==> config.mk <==
export PLATFORM = asap7
export DESIGN_NAME = turn_sequencer
export DESIGN_NICKNAME = d
export VERILOG_FILES = /design/src/rtl/turn_sequencer.sv
export SDC_FILE = /design/constraint.sdc
export NUM_CORES = 1
export LEC_CHECK = 0
export BUFFER_PORTS_ARGS = -buffer_cell BUFx2_ASAP7_75t_R
export CORE_ASPECT_RATIO = 0.7
export CORE_UTILIZATION = 61
export CORNER = TC
export CTS_CLUSTER_DIAMETER = 5
export CTS_CLUSTER_SIZE = 12
export DETAILED_ROUTE_END_ITERATION = 10
export PLACE_DENSITY = 0.85
export SYNTH_ARGS = -nofsm -noshare
export SYNTH_HDL_FRONTEND = slang
export SYNTH_SLANG_ARGS = --single-unit
==> constraint.sdc <==
# times in ps, capacitances in fF
create_clock -name clock -period 580 [get_ports clock]
set_clock_uncertainty 5 [all_clocks]
set_input_delay 58 -clock clock [delete_from_list [all_inputs] [get_ports clock]]
set_output_delay 58 -clock clock [all_outputs]
set_load 1 [all_outputs]
==> src/rtl/turn_sequencer.sv <==
// turn_sequencer: turns a raw, bouncing player button and move switches into
// one clean enter/move handshake per accepted turn for the game core. It also
// keeps turn, win and loss tallies.
//
// Ports
//   clock, reset_n    system clock (rising edge); asynchronous active-low reset
//   btn_i             raw player button (asynchronous, bouncing)
//   move_sw_i[2:0]    raw player move switches
//   game_ready_i      game core is waiting for a move
//   game_gameover_i   game core game-over flag
//   game_lostwon_i    game core result, 1 = won
//   enter_o           enter strobe to the game core (registered)
//   move_o[2:0]       move value; changes only on entry to DRIVE
//   turn_count_o[4:0] accepted turns in the current game (saturates at 31)
//   wins_o/losses_o   games won / lost (saturate at 15)
//   reject_o          one-cycle pulse: move refused or not acknowledged
//   auto_move_o       one-cycle pulse: timeout move issued
//
// Build option: define TURN_TIMEOUT_EN to enable the ARMED idle timeout, which
// issues move 1 after TIMEOUT_CYCLES cycles without a press. Without it there
// is no timeout counter and auto_move_o is tied to 0.
module turn_sequencer #(
    parameter int DEBOUNCE_CYCLES = 4,
    parameter int ACK_CYCLES      = 8,
    parameter int TIMEOUT_CYCLES  = 1000
) (
    input  logic       clock,
    input  logic       reset_n,
    input  logic       btn_i,
    input  logic [2:0] move_sw_i,
    input  logic       game_ready_i,
    input  logic       game_gameover_i,
    input  logic       game_lostwon_i,
    output logic       enter_o,
    output logic [2:0] move_o,
    output logic [4:0] turn_count_o,
    output logic [3:0] wins_o,
    output logic [3:0] losses_o,
    output logic       reject_o,
    output logic       auto_move_o
);
    localparam int DBW = $clog2(DEBOUNCE_CYCLES + 1);
    localparam int AKW = $clog2(ACK_CYCLES + 1);

    typedef enum logic [1:0] {
        WAIT_RDY = 2'd0,
        ARMED    = 2'd1,
        DRIVE    = 2'd2,
        RELEASE  = 2'd3
    } state_t;

    state_t           state_q;
    logic             btn_s1_q, btn_s2_q;
    logic [2:0]       mv_s1_q, mv_s2_q;
    logic             db_lvl_q;
    logic [DBW-1:0]   db_cnt_q;
    logic             go_q;
    logic [AKW-1:0]   ack_q;
    logic             enter_q, reject_q;
    logic [2:0]       move_q;
    logic [4:0]       tc_q;
    logic [3:0]       wins_q, losses_q;
    logic             db_flip, press, mv_ok, go_rise, tc_inc;

    // The debounced level flips on the last of DEBOUNCE_CYCLES consecutive
    // synchronized samples that disagree with it; a press is a 0->1 flip.
    assign db_flip = (btn_s2_q != db_lvl_q) && (db_cnt_q == DBW'(DEBOUNCE_CYCLES - 1));
    assign press   = db_flip && btn_s2_q;
    assign mv_ok   = (mv_s2_q != 3'd0) && (mv_s2_q <= 3'd5);
    assign go_rise = game_gameover_i && !go_q;
    assign tc_inc  = (state_q == DRIVE) && !game_ready_i;

    always_ff @(posedge clock or negedge reset_n) begin
        if (!reset_n) begin
            btn_s1_q <= 1'b0;
            btn_s2_q <= 1'b0;
            mv_s1_q  <= 3'd0;
            mv_s2_q  <= 3'd0;
            db_lvl_q <= 1'b0;
            db_cnt_q <= '0;
            go_q     <= 1'b0;
        end else begin
            btn_s1_q <= btn_i;
            btn_s2_q <= btn_s1_q;
            mv_s1_q  <= move_sw_i;
            mv_s2_q  <= mv_s1_q;
            go_q     <= game_gameover_i;
            if (btn_s2_q == db_lvl_q) begin
                db_cnt_q <= '0;
            end else if (db_flip) begin
                db_lvl_q <= btn_s2_q;
                db_cnt_q <= '0;
            end else begin
                db_cnt_q <= db_cnt_q + 1'b1;
            end
        end
    end

`ifdef TURN_TIMEOUT_EN
    localparam int TW = $clog2(TIMEOUT_CYCLES + 1);
    logic [TW-1:0] tmo_q;
    logic          auto_q;
    assign auto_move_o = auto_q;
`else
    assign auto_move_o = 1'b0;
`endif

    always_ff @(posedge clock or negedge reset_n) begin
        if (!reset_n) begin
            state_q  <= WAIT_RDY;
            enter_q  <= 1'b0;
            move_q   <= 3'd0;
            ack_q    <= '0;
            reject_q <= 1'b0;
`ifdef TURN_TIMEOUT_EN
            tmo_q    <= '0;
            auto_q   <= 1'b0;
`endif
        end else begin
            reject_q <= 1'b0;
`ifdef TURN_TIMEOUT_EN
            auto_q   <= 1'b0;
            // Holding the count at 0 outside ARMED restarts it on every entry.
            if (state_q != ARMED) tmo_q <= '0;
`endif
            case (state_q)
                WAIT_RDY: begin
                    enter_q <= 1'b0;
                    if (game_ready_i) state_q <= ARMED;
                end
                ARMED: begin
                    if (press) begin
`ifdef TURN_TIMEOUT_EN
                        tmo_q <= '0;
`endif
                        if (mv_ok) begin
                            move_q  <= mv_s2_q;
                            enter_q <= 1'b1;
                            ack_q   <= '0;
                            state_q <= DRIVE;
                        end else begin
                            reject_q <= 1'b1;
                        end
                    end
`ifdef TURN_TIMEOUT_EN
                    else if (tmo_q == TW'(TIMEOUT_CYCLES - 1)) begin
                        move_q  <= 3'd1;
                        auto_q  <= 1'b1;
                        enter_q <= 1'b1;
                        ack_q   <= '0;
                        state_q <= DRIVE;
                    end else begin
                        tmo_q <= tmo_q + 1'b1;
                    end
`endif
                end
                DRIVE: begin
                    if (!game_ready_i) begin
                        enter_q <= 1'b0;
                        state_q <= RELEASE;
                    end else if (ack_q == AKW'(ACK_CYCLES - 1)) begin
                        // Core never took the move: give up, count nothing.
                        enter_q  <= 1'b0;
                        reject_q <= 1'b1;
                        state_q  <= RELEASE;
                    end else begin
                        ack_q <= ack_q + 1'b1;
                    end
                end
                RELEASE: begin
                    enter_q <= 1'b0;
                    if (game_ready_i) state_q <= ARMED;
                end
                default: state_q <= WAIT_RDY;
            endcase
        end
    end

    // Game-over clear wins over a same-cycle turn acknowledge.
    always_ff @(posedge clock or negedge reset_n) begin
        if (!reset_n) begin
            tc_q     <= 5'd0;
            wins_q   <= 4'd0;
            losses_q <= 4'd0;
        end else if (go_rise) begin
            tc_q <= 5'd0;
            if (game_lostwon_i) begin
                if (wins_q != 4'd15) wins_q <= wins_q + 1'b1;
            end else begin
                if (losses_q != 4'd15) losses_q <= losses_q + 1'b1;
            end
        end else if (tc_inc && tc_q != 5'd31) begin
            tc_q <= tc_q + 1'b1;
        end
    end

    assign enter_o      = enter_q;
    assign move_o       = move_q;
    assign turn_count_o = tc_q;
    assign wins_o       = wins_q;
    assign losses_o     = losses_q;
    assign reject_o     = reject_q;
endmodule

==> summary.txt, run 1 <==
Global route
  – Tot GR Track Use: 0.0777
  – Vias in the first global route: 1,615
  – Largest net degree at the start of global routing: 38
  – First-pass GRT wire length: 681 um
  – Total global routing overflow: 0

Setup path
  – CP endpoint kind: flop
  – Worst r2r path cells: 5
  – Setup Crit Path Kind: flop to flop
  – CP required: 624 ps
  – RR Startpoint: state_q[1]
  – Crit path DAT: 317 ps
  – Startpoint Class: flop
  – Launch point of the critical path: state_q[1]
  – CP max FO: 12

Routing
  – TritonRoute pass-1 iters: 3
  – Remaining DRCs: 0
  – Routed Antenna Nets: 0
  – Vias per cell: 6.20
  – DR vias: 1,686
  – DRT iter0 DRCs: 44
  – WL/cell: 1.47 um
  – Drt total wl: 399 um

Layout
  – Nets: 243
  – Fraction of layout cells with a size suffix above 1: 0.278
  – Fill cells: 184
  – FF+latch area: 14.0 um^2
  – Ant. Diodes: 0
  – Area grow syn2layout: 21.6%
  – Most frequent cells in the layout: DFFASRHQNx1, TIEHIx1, BUFx2
  – Area occupied by multi-input gates: 8.38 um^2

Floorplanning
  – Core ar.: 38.5 um^2
  – Starting Density: 0.634
  – FP Rows: 19
  – Die area: 69.7 um^2
  – Die width: 9.56 um
  – Top Ports: 28
  – Die Ht: 7.29 um

Clocking
  – Post-cts repair resize count: 0
  – CTS Buf Count: 5
  – CTS tree: built
  – Worst-skew pair later-pin latency: 52 ps
  – Clock sink total: 37
  – Clock buffer depth: 2
  – Post-CTS setup buffer count: 0
  – Root Driver: BUFx2
  – CTS H-tree depth: 2
  – Reg clk slew, reported paths: 33 ps

Timing
  – Unrepaired setup endpoints after global routing: false
  – Fin crit period: 272 ps
  – Final Max Slew Viols: 0
  – Fmax: 3670 MHz
  – Slew margin rel.: 0.440
  – Hold Fails Final Rpt: 0
  – Setup ws final: 308 ps
  – Period utilization: 0.470
  – # setup viols final: 0
  – Worst-margin pin slew: 179 ps
  – TNS Setup: 0 ps

Placed design
  – Dpl ws: 313 ps
  – Placer Congestion: 0.589
  – Count of input and output buffers: 26
  – Post-DP HPWL: 296 um

Outcome
  – Status: finished, final reports clean

Synth
  – Register bit total from synthesis: 37
  – Post-synthesis cell area: 24.4 um^2
  – Post-synth cell types: 27
  – Register area share after synthesis: 0.575
  – Syn Inst Count: 163
  – Syn avg cell area: 0.150 um^2
  – Warnings from Yosys: 1

Power
  – Clock Power Share: 0.200
  – P per Cell Area: 6650 mW/mm^2
  – Internal power: 0.000129 W
  – Max VDD drop: 1810 uV
  – NetSw: 0.0000679 W
  – Comb pwr share: 0.308
  – Lkg Pwr: 19.9 nW
  – Flop pwr share: 0.492
  – Switch share: 0.344

Min path
  – Worst Hold Class: input port to flop
  – Hold path depth: 2
  – Min-delay src: move_sw_i[1]

Run
  – Max Cap Violations: 0
==> per-stage QoR <==
stage / cell area [um^2] / power [W] / util / hold WS, ps / instances
after global routing: 29.7 / 0.000205 / 0.771 / 7.37 / 272
after CTS: 29.7 / 0.000198 / 0.771 / 11.4 / 272
after global placement: 28.7 / 0.000157 / 0.745 / 41.7 / 260
after floorplan: 26.0 / 0.000141 / - / 31.8 / 199
after detailed placement: 28.7 / 0.000159 / 0.745 / 42.7 / 260
final: 29.7 / 0.000197 / 0.771 / 12.5 / 272
==> routing by layer <==
| layer | global-route usage | vias up | wire (um) |
|---|---|---|---|
| M1 | - | 631 | - |
| M4 | 0.0319 | 21 | 40 |
| M6 | 0 | 0 | 0 |
| M2 | 0.168 | 920 | 145 |
| M7 | 0 | - | 0 |
| M3 | 0.153 | 114 | 196 |
| M5 | 0.0313 | 0 | 16 |
==> registers in the layout, summed over array words and instances, names as in the netlist, 2 cells and up <==
register	flops
db_cnt_q	3
wins_o	4
turn_count_o	5
ack_q	4
mv_s2_q	3
losses_o	4
move_o	3
state_q	2
mv_s1_q	3
==> cell usage after synthesis <==
cell type / n / area share
DFFASRHQNx1: 37 / 0.57
INVx1: 34 / 0.061
OR3x1: 11 / 0.039
AO21x1: 9 / 0.032
AND3x1: 8 / 0.029
NAND2x1: 8 / 0.029
OA21x2: 8 / 0.033
AND2x2: 7 / 0.025
AOI21x1: 6 / 0.029
NOR2x1: 6 / 0.022
AO32x1: 4 / 0.019
OA211x2: 4 / 0.019
OR4x1: 4 / 0.017
AND4x1: 2 / 0.0084
BUFx2: 2 / 0.0060
XOR2x2: 2 / 0.013
AND3x2: 1 / 0.0042
AO22x2: 1 / 0.0060
BUFx6f: 1 / 0.0060
INVx2: 1 / 0.0024
INVx3: 1 / 0.0030
NAND2x2: 1 / 0.0060
OAI21x1: 1 / 0.0048
OR2x2: 1 / 0.0036
OR5x1: 1 / 0.0048
TIEHIx1: 1 / 0.0018
TIELOx1: 1 / 0.0018
==> worst paths after layout <==
path	slack, ps	to
max in group asynchronous	504	turn_count_o[3]
min in group asynchronous	15	ack_q[2]
max reg2reg	308	ack_q[1]
min reg2reg	38	btn_s2_q
max	308	ack_q[1]
min	12	mv_s1_q[1]
==> cell type report <==
| class | count | area share |
|---|---|---|
| clock buffer | 6 | 0.0182 |
| clock inverter | 1 | 0.00295 |
| inverter | 36 | 0.0545 |
| multi-input combinational | 85 | 0.282 |
| sequential | 37 | 0.472 |
| tap | 38 | 0.0373 |
| tie | 38 | 0.0560 |
| timing repair buffer | 31 | 0.0761 |
==> power by group through the flow <==
| stage | registers [W] | logic [W] | clock network [W] |
|---|---|---|---|
| 6_report | 0.0000970 | 0.0000607 | 0.0000395 |
| 5_1_grt | 0.0000982 | 0.0000639 | 0.0000427 |
| 4_1_cts | 0.0000970 | 0.0000609 | 0.0000400 |
| 3_5_place_dp | 0.0000991 | 0.0000602 | 0 |
| 3_3_place_gp | 0.0000985 | 0.0000586 | 0 |
| 2_1_floorplan | 0.0000972 | 0.0000434 | 0 |
==> logic make-up (layout without fill, tap and decap cells) <==
| group | Yosys count | in the layout | synth area share |
|---|---|---|---|
| other | 2 | 38 | 0.00358 |
| AOI/OAI and AO/OA | 33 | 33 | 0.143 |
| and+or+nand+nor | 50 | 50 | 0.187 |
| DFF | 37 | 37 | 0.575 |
| xor gates and xnor gates | 2 | 2 | 0.0131 |
| buffers and inverters | 39 | 74 | 0.0783 |
==> worst max-delay path, stage by stage, from the launching register on <==
cell and delay (ps):
DFFASRHQNx1 74, INVx3 17, OR4x1 40, OR3x1 64, AO32x1 47, AO21x1 21
==> timing repair <==
item	4_1_cts	5_1_grt
hold buffers	5	0
setup endpoints to repair	0	0
endpoints found under the hold margin	5	0
Note: power is estimated with default switching activity, not from simulation.
==> inputs of run 2 (changes only) <==
--- a/config.mk
+++ b/config.mk
@@ -5,14 +5,15 @@
 export SDC_FILE = /design/constraint.sdc
 export NUM_CORES = 1
 export LEC_CHECK = 0
+export ABC_AREA = 1
 export BUFFER_PORTS_ARGS = -buffer_cell BUFx2_ASAP7_75t_R
 export CORE_ASPECT_RATIO = 0.7
-export CORE_UTILIZATION = 61
+export CORE_UTILIZATION = 58
 export CORNER = TC
 export CTS_CLUSTER_DIAMETER = 5
 export CTS_CLUSTER_SIZE = 12
 export DETAILED_ROUTE_END_ITERATION = 10
-export PLACE_DENSITY = 0.85
+export PLACE_DENSITY = 0.8
 export SYNTH_ARGS = -nofsm -noshare
 export SYNTH_HDL_FRONTEND = slang
 export SYNTH_SLANG_ARGS = --single-unit
==> constraint.sdc (replaced) <==
# times in ps, capacitances in fF
create_clock -name clock -period 280 [get_ports clock]
set_clock_uncertainty 5 [all_clocks]
set_input_delay 28 -clock clock [delete_from_list [all_inputs] [get_ports clock]]
set_output_delay 28 -clock clock [all_outputs]
set_load 1 [all_outputs]
==> run 2 against run 1 <==
  * Sequential share of layout area down 7.4 points
  * Setup slack worse by 280 ps
  * Critical path type unchanged
  * Clock power rose to 2.6 times the previous value
  * Largest power group is now combinational cells
  * Critical path depth up 2
  * Non-clock buffer count up 14
==> summary.txt, run 2 <==
Outcome
  – Status: finished, final reports clean

Min path
  – Worst Hold Class: input port to asynchronous set/reset pin

Placed design
  – Placer Congestion: 0.562
  – DP Area: 33.0 um^2
  – Post-DP HPWL: 316 um
  – Count of input and output buffers: 26

Floorplanning
  – FP Rows: 21
  – Core ar.: 47.2 um^2
  – Top Ports: 28
  – Die width: 10.4 um
  – Die area: 81.5 um^2
  – Starting Density: 0.603
  – Die Ht: 7.86 um

Routing
  – Remaining DRCs: 0
  – Top sig layer: M5
  – Wire length on M4: 31 um
  – TritonRoute pass-1 iters: 2
  – DR vias: 1,812
  – WL/cell: 1.29 um
  – M3 wire len: 189 um
  – Drt total wl: 419 um
  – Routed Antenna Nets: 0
  – Wl on M2: 182 um
  – DRT iter0 DRCs: 28
  – Vias per cell: 5.58

Setup path
  – CP bufs+invs: 2
  – Worst r2r dst: ack_q[1]
  – CP endpoint kind: flop
  – Startpoint Class: flop
  – RR Startpoint: state_q[1]
  – CP delay by family, top: flip-flops
  – Worst path max stage delay: 85 ps
  – Setup Crit Path Kind: flop to flop
  – CP max FO: 4
  – Launch point of the critical path: state_q[1]
  – Worst r2r path cells: 7
  – CP required: 313 ps
  – CP Depth: 7
  – CP cell instances: INVx4 > NOR2x2 > INVx5 > NOR3x2 > AOI21x1 > NAND2x1 > NAND2x2
  – Worst setup endpoint: ack_q[1]
  – Slowest-stage cell, CP: DFFASRHQNx1
  – Crit path DAT: 282 ps
  – Worst R2R Setup Slack: 31 ps

Timing
  – # setup viols final: 0
  – Period utilization: 0.890
  – Worst-margin pin slew: 161 ps
  – TNS Setup: 0 ps
  – Unrepaired setup endpoints after global routing: false
  – Fmax: 4010 MHz
  – Final Max Slew Viols: 0
  – Slew margin rel.: 0.498
  – Hold Fails Final Rpt: 0
  – Fin crit period: 249 ps

Clocking
  – Reg clk slew, reported paths: 38 ps
  – Post-CTS setup buffer count: 0
  – Post-cts repair resize count: 0
  – CTS H-tree depth: 2
  – CTS tree: built
  – Root Driver: BUFx2
  – Worst-skew pair later-pin latency: 54 ps
  – Clock sink total: 37
  – CTS Buf Count: 5
  – Clock buffer depth: 2
  – # hold bufs at CTS: 16

Synth
  – Register bit total from synthesis: 37
  – Largest area contributor in the netlist: DFFASRHQNx1
  – Post-synth cell types: 27
  – Syn Inst Count: 196
  – Post-synthesis cell area: 28.4 um^2
  – Most instantiated cells after synthesis: DFFASRHQNx1, INVx1, NAND2x1, NOR2x1, OAI21x1
  – Primary FF master, synth: DFFASRHQNx1
  – Register area share after synthesis: 0.493
  – Asr flop ratio synth: 1.00
  – Synth top area cells: DFFASRHQNx1, NAND2x1, INVx1
  – Syn avg cell area: 0.145 um^2
  – Synth top area share: 0.493
  – Warnings from Yosys: 1

Power
  – P per Cell Area: 16,900 mW/mm^2
  – Lkg Pwr: 22.4 nW
  – Tot Pwr: 0.000595 W
  – Max VDD drop: 7410 uV

Global route
  – Total global routing overflow: 0
  – First-pass GRT wire length: 731 um
  – Tot GR Track Use: 0.0705
  – Vias in the first global route: 1,697
  – Largest net degree at the start of global routing: 38

Layout
  – Most common cell after layout, fill and taps aside: BUFx2
  – Largest register FFs: 5
  – Most frequent cells in the layout: BUFx2, INVx1, DFFASRHQNx1, TIEHIx1, NAND2x1
  – Ant. Diodes: 0
  – Nets: 291
  – Area grow syn2layout: 23.7%
  – Final instance area: 35.2 um^2
  – Fraction of layout cells with a size suffix above 1: 0.283

Run
  – Max Cap Violations: 0
run 2: changes by cell type after synthesis, sizes merged, moves of 4 or more:
cell and delta:
NAND2 +21, OR3 -8, NOR3 +4, OAI21 +11
OA21 -5, OA211 -4, NOR2 +13, OR4 -4
INV +5
run 2: logic make-up after synthesis:
family	after synthesis	synth area share
other	2	0.00308
flip-flops	37	0.493
buffers and inverters	43	0.0753
AND/OR/NAND/NOR	75	0.268
XOR/XNOR	5	0.0282
AO/OA/AOI/OAI	34	0.133
run 2: layout make-up:
class | instances | area (um^2)
clock buffers | 7 | 0.773
clock inverters | 1 | 0.0875
fillers | 256 | 12.0
inverters | 41 | 1.92
multi-input cells | 114 | 12.2
flip-flops and latches | 37 | 14.0
well taps | 42 | 1.22
tie cells | 38 | 1.66
repair buffers | 45 | 3.30
run 2: worst min-delay path by stage:
stage / startpoint / to / slack (ps) / cells after the start
6_report: reset_n / reject_o / 5 / 2
5_1_grt: reset_n / turn_count_o[2] / 8 / 2
4_1_cts: game_lostwon_i / losses_o[3] / 0.4 / 3
3_5_place_dp: move_sw_i[0] / mv_s1_q[0] / 28 / 1
3_3_place_gp: move_sw_i[0] / mv_s1_q[0] / 28 / 1
2_1_floorplan: reset_n / ack_q[0] / 2 / 0
run 2: power breakdown:
group / internal [W] / switching (W) / total (W) / leakage (nW)
clock network: 0.0000497 / 0.0000537 / 0.000103 / 1.06
logic: 0.000118 / 0.000143 / 0.000260 / 15.2
registers: 0.000185 / 0.0000466 / 0.000232 / 6.07
total: 0.000352 / 0.000243 / 0.000595 / 22.4
run 2: stage by stage:
step / std cells / utilization / setup slack (ps) / hold slack, ps
3_3_place_gp: 299 / 0.700 / 38.2 / 28.4
3_5_place_dp: 299 / 0.700 / 35.6 / 28.5
4_1_cts: 323 / 0.743 / 31.6 / 0.401
2_1_floorplan: 232 / - / 42.1 / 1.84
6_report: 325 / 0.746 / 30.7 / 5.35
5_1_grt: 325 / 0.746 / 20.5 / 8.22
run 2: metal layers:
metal,global-route usage,vias up
M3,0.125,82
M4,0.0289,19
M5,0.0263,0
M7,0,-
M2,0.170,978
M6,0,0
M1,-,733
==> inputs of run 3 (changes only) <==
==> constraint.sdc (replaced) <==
# times in ps, capacitances in fF
create_clock -name clock -period 270 [get_ports clock]
set_clock_uncertainty 5 [all_clocks]
set_input_delay 27 -clock clock [delete_from_list [all_inputs] [get_ports clock]]
set_output_delay 27 -clock clock [all_outputs]
set_load 1 [all_outputs]
==> run 3 against run 2 <==
  * Die area is the same
  * Total power grew 1.2%
  * First-iteration DRC count is 43% lower
  * Combinational power increased by 6%
  * Global-route usage fell by 0.17 points
  * Register-to-register slack got worse by 10 ps
  * Critical path depth unchanged
  * Design area did not move
  * Via count increased by 0.72%
  * Sequential cell count did not move
  * Clock-buffer cell count unchanged
  * Clock power is 13% lower
  * Critical endpoint is now ack_q[0]
==> summary.txt, run 3 (synthesis results as in run 2) <==
Layout
  – Layout Cells excl Fill: 327
  – Nets: 293
  – Largest register FFs: 5
  – Final instance area: 35.2 um^2
  – Fraction of layout cells with a size suffix above 1: 0.288
  – Most common cell after layout, fill and taps aside: BUFx2
  – Area grow syn2layout: 23.7%
  – Ant. Diodes: 0
  – Fill cells: 251
  – Most frequent cells in the layout: BUFx2, INVx1, DFFASRHQNx1, TIEHIx1, NAND2x1

Floorplanning
  – Top Ports: 28
  – Die Ht: 7.86 um
  – Die area: 81.5 um^2
  – FP Rows: 21
  – Starting Density: 0.603
  – Core ar.: 47.2 um^2
  – Die width: 10.4 um

Global route
  – Largest net degree at the start of global routing: 38
  – Total global routing overflow: 0
  – First-pass GRT wire length: 714 um
  – Tot GR Track Use: 0.0688
  – Vias in the first global route: 1,716

Power
  – Switch share: 0.414
  – P per Cell Area: 17,100 mW/mm^2
  – Lkg Pwr: 22.3 nW
  – Comb pwr share: 0.456
  – NetSw: 0.000249 W
  – Flop pwr share: 0.396
  – Tot Pwr: 0.000603 W
  – Internal power: 0.000353 W
  – Clock Power Share: 0.148
  – Max VDD drop: 6950 uV

Routing
  – Wire length on M4: 39 um
  – Routed Antenna Nets: 0
  – Vias per cell: 5.58
  – Top sig layer: M5
  – M3 wire len: 187 um
  – Remaining DRCs: 0
  – Drt total wl: 413 um
  – TritonRoute pass-1 iters: 4
  – Wl on M2: 169 um
  – DRT iter0 DRCs: 16
  – DR vias: 1,825
  – WL/cell: 1.26 um

Placed design
  – DP Area: 33.2 um^2
  – Placer Congestion: 0.562
  – Count of input and output buffers: 26
  – Placed Cells: 301
  – Post-DP HPWL: 309 um

Setup path
  – Crit path DAT: 281 ps
  – RR Startpoint: state_q[1]
  – CP required: 301 ps
  – Setup Crit Path Kind: flop to flop
  – Worst r2r dst: ack_q[0]
  – Startpoint Class: flop
  – Worst r2r path cells: 7
  – CP endpoint kind: flop
  – CP max FO: 4
  – Worst R2R Setup Slack: 20 ps

Timing
  – Worst-margin pin slew: 158 ps
  – Slew margin rel.: 0.507
  – Fin crit period: 250 ps
  – Final Max Slew Viols: 0
  – Unrepaired setup endpoints after global routing: false
  – Period utilization: 0.925
  – Hold Fails Final Rpt: 0
  – Fmax: 4000 MHz
  – # setup viols final: 0
  – TNS Setup: 0 ps

Clocking
  – CTS tree: built
  – Reg clk slew, reported paths: 33 ps
  – CTS H-tree depth: 2
  – Clock sink total: 37
  – Worst-skew pair later-pin latency: 52 ps
  – CTS Buf Count: 5
  – Post-cts repair resize count: 0
  – Root Driver: BUFx2
  – Clock buffer depth: 2

Min path
  – Worst Hold Class: input port to asynchronous set/reset pin

Run
  – Max Cap Violations: 0

Outcome
  – Status: finished, final reports clean
## run 3: worst max-delay path, cell delays in order, from the launching register on
cell,delay [ps]
DFFASRHQNx1,84
INVx4,20
NOR2x2,19
INVx5,16
NOR3x2,20
AOI21x1,30
NAND2x1,21
NAND2x2,16
## run 3: what timing repair did
action                                 CTS  global route
endpoints found under the hold margin   44             1
hold buffers                            17             1
setup buffers                            0             0
## run 3: how the worst max path moves through the flow
stage / startpoint / end / slack [ps] / cells after the start
floorplan: state_q[1] / ack_q[0] / 32 / 7
global placement: state_q[1] / ack_q[0] / 28 / 7
detailed placement: state_q[1] / ack_q[0] / 26 / 7
CTS: state_q[1] / ack_q[2] / 21 / 7
global route: state_q[1] / ack_q[2] / 9 / 7
finish: state_q[1] / ack_q[0] / 20 / 7
## run 3: metrics by stage
stage | worst slack, ps | hold slack, ps | util
detailed placement | 26.5 | 27.5 | 0.704
global placement | 28.2 | 27.4 | 0.704
finish | 20.2 | 7.44 | 0.746
floorplan | 32.1 | 0.837 | -
CTS | 21.1 | 2.09 | 0.745
global route | 9.17 | 6.69 | 0.746
## run 3: final cells by class
class | instances | area, um^2 | share of cell area
repair buffers | 47 | 3.47 | 0.0986
tie cells | 38 | 1.66 | 0.0472
multi-input cells | 114 | 12.2 | 0.346
inverters | 41 | 1.92 | 0.0547
well taps | 42 | 1.22 | 0.0348
clock inverters | 1 | 0.0729 | 0.00207
clock buffers | 7 | 0.612 | 0.0174
flip-flops and latches | 37 | 14.0 | 0.399
## run 3: per-layer routing
metal / global-route usage / vias up
M2: 0.160 / 978
M1: - / 737
M5: 0.0257 / 0
M3: 0.127 / 89
M7: 0 / -
M4: 0.0284 / 21
M6: 0 / 0
## run 3: power groups by stage
stage	Clock (W)	Combinational (W)	Sequential, W
floorplan	0	0.000223	0.000236
global placement	0	0.000271	0.000242
detailed placement	0	0.000272	0.000243
CTS	0.0000901	0.000276	0.000239
global route	0.0000945	0.000291	0.000242
finish	0.0000892	0.000275	0.000238
